--- config.mk ---
export PLATFORM = ihp-sg13g2
export DESIGN_NAME = bcd_display_engine
export DESIGN_NICKNAME = d
export VERILOG_FILES = /design/src/rtl/bcd_display_engine.sv
export SDC_FILE = /design/constraint.sdc
export NUM_CORES = 1
export LEC_CHECK = 0
export BUFFER_PORTS_ARGS = -buffer_cell sg13g2_buf_2
export CORE_ASPECT_RATIO = 0.9
export CORE_UTILIZATION = 60
export DETAILED_ROUTE_END_ITERATION = 6
export GPL_ROUTABILITY_DRIVEN = 0
export HOLD_SLACK_MARGIN = 0.12
export PLACE_DENSITY = 0.83
export SLEW_MARGIN = 30
export SYNTH_ARGS = -nofsm -noshare
export SYNTH_HDL_FRONTEND = slang
export SYNTH_SLANG_ARGS = --single-unit
--- constraint.sdc ---
create_clock -name clk -period 1.8 [get_ports clk]
set_input_delay 0.36 -clock clk [delete_from_list [all_inputs] [get_ports clk]]
set_output_delay 0.36 -clock clk [all_outputs]
set_load 0.1 [all_outputs]
--- src/rtl/bcd_display_engine.sv ---
// Sequential double-dabble binary-to-BCD converter with N-digit 7-segment driver.
// Optional macro LEADING_ZERO_BLANK_EN blanks leading zeros and floats the sign.
module bcd_display_engine #(
  parameter int DATA_W = 32,
  parameter int DIGITS = 8
) (
  input  logic                  clk,
  input  logic                  reset,
  input  logic                  start,
  input  logic [DATA_W-1:0]     value,
  input  logic                  signed_mode,
  output logic                  busy,
  output logic                  done,
  output logic                  neg,
  output logic                  overflow,
  output logic [4*DIGITS-1:0]   bcd,
  output logic [7*DIGITS-1:0]   seg
);

  localparam int SD = (DATA_W * 30103 + 99999) / 100000 + 1;
  localparam int SW = (SD > DIGITS) ? SD : DIGITS;
  localparam int CW = (DATA_W > 1) ? $clog2(DATA_W) : 1;
  localparam logic [6:0] DASH  = 7'b0111111;
  localparam logic [6:0] BLANK = 7'b1111111;

  typedef enum logic [1:0] {IDLE, LOAD, SHIFT, FINISH} state_t;

  state_t              state, state_n;
  logic [DATA_W-1:0]   val_q, mag;
  logic                sm_q, neg_int;
  logic [4*SW-1:0]     scr, scr_adj;
  logic [CW-1:0]       cnt;
  logic                ovf_c;
  logic [4*DIGITS-1:0] bcd_c;
  logic [7*DIGITS-1:0] seg_c;
  int                  avail, msd;

  function automatic logic [6:0] seg7(input logic [3:0] d);
    case (d)
      4'd0:    seg7 = 7'b1000000;
      4'd1:    seg7 = 7'b1111001;
      4'd2:    seg7 = 7'b0100100;
      4'd3:    seg7 = 7'b0110000;
      4'd4:    seg7 = 7'b0011001;
      4'd5:    seg7 = 7'b0010010;
      4'd6:    seg7 = 7'b0000010;
      4'd7:    seg7 = 7'b1111000;
      4'd8:    seg7 = 7'b0000000;
      4'd9:    seg7 = 7'b0010000;
      default: seg7 = BLANK;
    endcase
  endfunction

  always_ff @(posedge clk) begin
    if (reset) state <= IDLE;
    else       state <= state_n;
  end

  always_comb begin
    state_n = state;
    case (state)
      IDLE:    if (start) state_n = LOAD;
      LOAD:    state_n = SHIFT;
      SHIFT:   if (cnt == '0) state_n = FINISH;
      FINISH:  state_n = IDLE;
      default: state_n = IDLE;
    endcase
  end

  always_comb begin
    scr_adj = scr;
    for (int i = 0; i < SW; i++)
      if (scr[4*i +: 4] >= 4'd5)
        scr_adj[4*i +: 4] = scr[4*i +: 4] + 4'd3;
  end

  // One digit is reserved for the sign, so fewer digits hold magnitude.
  always_comb begin
    ovf_c = 1'b0;
    avail = neg_int ? DIGITS - 1 : DIGITS;
    for (int i = 0; i < SW; i++)
      if (i >= avail && scr[4*i +: 4] != 4'd0) ovf_c = 1'b1;
    bcd_c = scr[4*DIGITS-1:0];
    if (neg_int) bcd_c[4*DIGITS-1 -: 4] = 4'd0;
    msd = 0;
    for (int i = 0; i < DIGITS; i++)
      if (bcd_c[4*i +: 4] != 4'd0) msd = i;
    for (int i = 0; i < DIGITS; i++)
      seg_c[7*i +: 7] = seg7(bcd_c[4*i +: 4]);
`ifdef LEADING_ZERO_BLANK_EN
    for (int i = 0; i < DIGITS; i++) begin
      if (i > msd) seg_c[7*i +: 7] = BLANK;
      if (neg_int && i == msd + 1) seg_c[7*i +: 7] = DASH;
    end
`else
    if (neg_int) seg_c[7*DIGITS-1 -: 7] = DASH;
`endif
    if (ovf_c) seg_c = {DIGITS{DASH}};
  end

  always_ff @(posedge clk) begin
    if (reset) begin
      busy     <= 1'b0;
      done     <= 1'b0;
      neg      <= 1'b0;
      overflow <= 1'b0;
      bcd      <= '0;
      seg      <= '1;
      val_q    <= '0;
      sm_q     <= 1'b0;
      mag      <= '0;
      neg_int  <= 1'b0;
      scr      <= '0;
      cnt      <= '0;
    end else begin
      done <= 1'b0;
      case (state)
        IDLE: if (start) begin
          val_q <= value;
          sm_q  <= signed_mode;
          busy  <= 1'b1;
        end
        LOAD: begin
          if (sm_q && val_q[DATA_W-1]) begin
            mag     <= -val_q;
            neg_int <= 1'b1;
          end else begin
            mag     <= val_q;
            neg_int <= 1'b0;
          end
          scr <= '0;
          cnt <= CW'(DATA_W - 1);
        end
        SHIFT: begin
          {scr, mag} <= {scr_adj[4*SW-2:0], mag, 1'b0};
          cnt        <= cnt - 1'b1;
        end
        FINISH: begin
          done     <= 1'b1;
          busy     <= 1'b0;
          neg      <= neg_int;
          overflow <= ovf_c;
          bcd      <= bcd_c;
          seg      <= seg_c;
        end
        default: ;
      endcase
    end
  end

endmodule

==> out/metrics.yaml <==
placement:
  hpwl_um: 36480
  io_buffers: 127
  post_dp_cell_area_sq_um: 28120
  place_inst: 2045
timing:
  rsz0062_at_grt: "no"
  holdWs_ps: 222.6
  report.final.slew_viol_count: 0
  skew_ps: 5.421
  period_share_pct: 92.15
  period_needed_ps: 1659
  fmax_mhz: 602.9
  tns_ps: 0
  drv_fanout: 0
  hold_violations: 0
  setup-violations-final: 0
  relSlewSlack_pct: 80.54
  tightest_slew_ps: 488.0
floorplan:
  io_pins: 128
  fp-row-count: 51
  start_util_pct: 60.96
  num_tap_cells: 0
  chipWidth_um: 252.3
  die_y_um: 230.6
  die_area_sq_um: 58170
  core_area_sq_um: 41830
logic_synthesis:
  syn_avg_cell_area_sq_um: 15.39
  synth.distinct_cells: 36
  syn_inst: 1657
  synth.area.top_cells: "dfrbpq_1 50%, nand2_1 8.5%, a21oi_1 6.4%, o21ai_1 4.6%, nor2_1 3.9%"
  synth-seq-area-share_pct: 49.58
  synth_top_area_cell: "dfrbpq_1"
  ys_ff_latch: 258
  yosysWarnings: 1
  synthDominantCellAreaShare_pct: 49.58
  synth_area_sq_um: 25500
drt:
  wl_um: 48620
  ant_nets: 0
  wl_per_cell_um: 23.16
  first_pass_iters: 7
  drc: 0
  drt_iter0_markers: 815
  vias: 12287
  vias_per_cell: 5.854
final_layout:
  antenna_cells: 0
  nNetsFinal: 2129
  mostFrequentLayoutCells: "298 x nand2_1, 258 x dfrbpq_1, 258 x tiehi"
  stdcell_count: 2099
  final_common_cell: "nand2_1"
  final_area_sq_um: 30220
  drive_gt1_share_pct: 10.29
  area_growth_pct: 18.53
grt:
  grt_use_total_pct: 10.76
  antenna_found_initial: 0
  grt_first_pass_wirelength_um: 77340
  overflow: 0
  grt_pass1_vias: 12005
  grt_max_degree: 9
pwr:
  powerDensity_nw_per_um2: 503.8
  p_total_uw: 15230
  p_leak_uw: 0.9081
  vdd_ir_drop_max_mv: 14.51
critical_path:
  arrival_ps: 1840
  slowest_delay_ps: 250
  end_kind: "flop"
  crit_slowest_cell: "dfrbpq_1"
  crit_type: "flop to flop"
  required_ps: 1980
  crit_chain: "buf_1 > buf_1 > buf_1 > buf_1 > buf_1 > nand2_1 > a21oi_1 > o21ai_1 > o21ai_1"
  start_kind: "flop"
  path_common_cell: "buf_1"
  worstPathMaxFanout: 8
flow_run:
  drv_cap: 0
clock_network:
  clock-root-buffer: "buf_8"
  ctsHoldBuffers: 0
  h-tree-depth: 3
  cts.sinks: 258
  ctsLongestPathBuffers: 3
  cts_tree: "built"
  numCtsBuffers: 42
  insertion_delay_ps: 310
  clkTransAtPathRegs_ps: 30
hold_path:
  hold_class: "input port to flop"
run_status:
  outcome: "complete, no violations"
-- where the power goes --
part	total (uW)	internal, uW	switching, uW
clock	5420	3660	1760
combinational	1620	528	1100
sequential	8190	8020	166
total	15200	12200	3020
-- synthesized netlist by cell type (all sizes together) --
master / instances
buf: 181
nor2: 141
tiehi: 1
a21oi: 184
a21o: 41
or4: 1
nand4: 5
nand3: 82
or2: 19
nor3: 27
nand3b: 4
nor2b: 20
and2: 56
and3: 8
nand2b: 17
mux2: 15
xnor2: 35
nand2: 298
a22oi: 48
a221oi: 24
o21ai: 130
dfrbpq: 258
or3: 3
xor2: 11
inv: 39
nor4: 9
-- kinds of logic after synthesis --
logic type / after synthesis / share of synthesized area (%)
XOR/XNOR: 46 / 2.619
flip-flops: 258 / 49.58
other: 1 / 0.02847
AO/OA/AOI/OAI: 427 / 16.71
AND/OR/NAND/NOR: 690 / 22.08
buffers and inverters: 220 / 7.921
multiplexers: 15 / 1.068
-- worst max-delay path, delay by kind of cell (launching register included) --
family	cells	cell delay, ps
AO/OA/AOI/OAI	3	260
flip-flops	1	250
AND/OR/NAND/NOR	1	130
buffers and inverters	5	900
-- layout make-up --
type	count	area, sq um
Sequential cell	258	12640
Timing Repair Buffer	316	2591
Inverter	39	215.9
Multi-Input combinational cell	1178	10830
Clock buffer	50	2072
Tie cell	258	1872
Fill cell	1906	11600
-- layer usage --
layer	vias up	global-route usage, %	routed length [um]	part of all wire (%)
Metal1	6375	-	-	-
Metal2	5535	27.67	25840	53
Metal3	375	16.47	20810	43
Metal4	2	0.09630	1968	4.0
Metal5	-	0	5	0.010
-- path summary, 6_finish.rpt --
check	slack, ps	end	cells after the start	from
worst max-delay path	140	mag[13]	9	state[1]
worst min-delay path	220	val_q[14]	3	value[14]
worst max register to register	140	mag[13]	9	state[1]
worst min register to register	270	seg[6]	2	flop
-- through the flow --
step	utilization, %	worst slack (ps)
final	72.25	141.3
after global routing	72.25	0.2751
after CTS	72.18	71.30
after detailed placement	67.22	78.84
after global placement	67.22	189.0
after floorplan	-	524.9
-- what timing repair did --
item	in CTS	in global routing
endpoints found under the setup margin	0	3
setup buffers	0	4
resized for setup	0	0
Power figures use the tool's default switching activity.
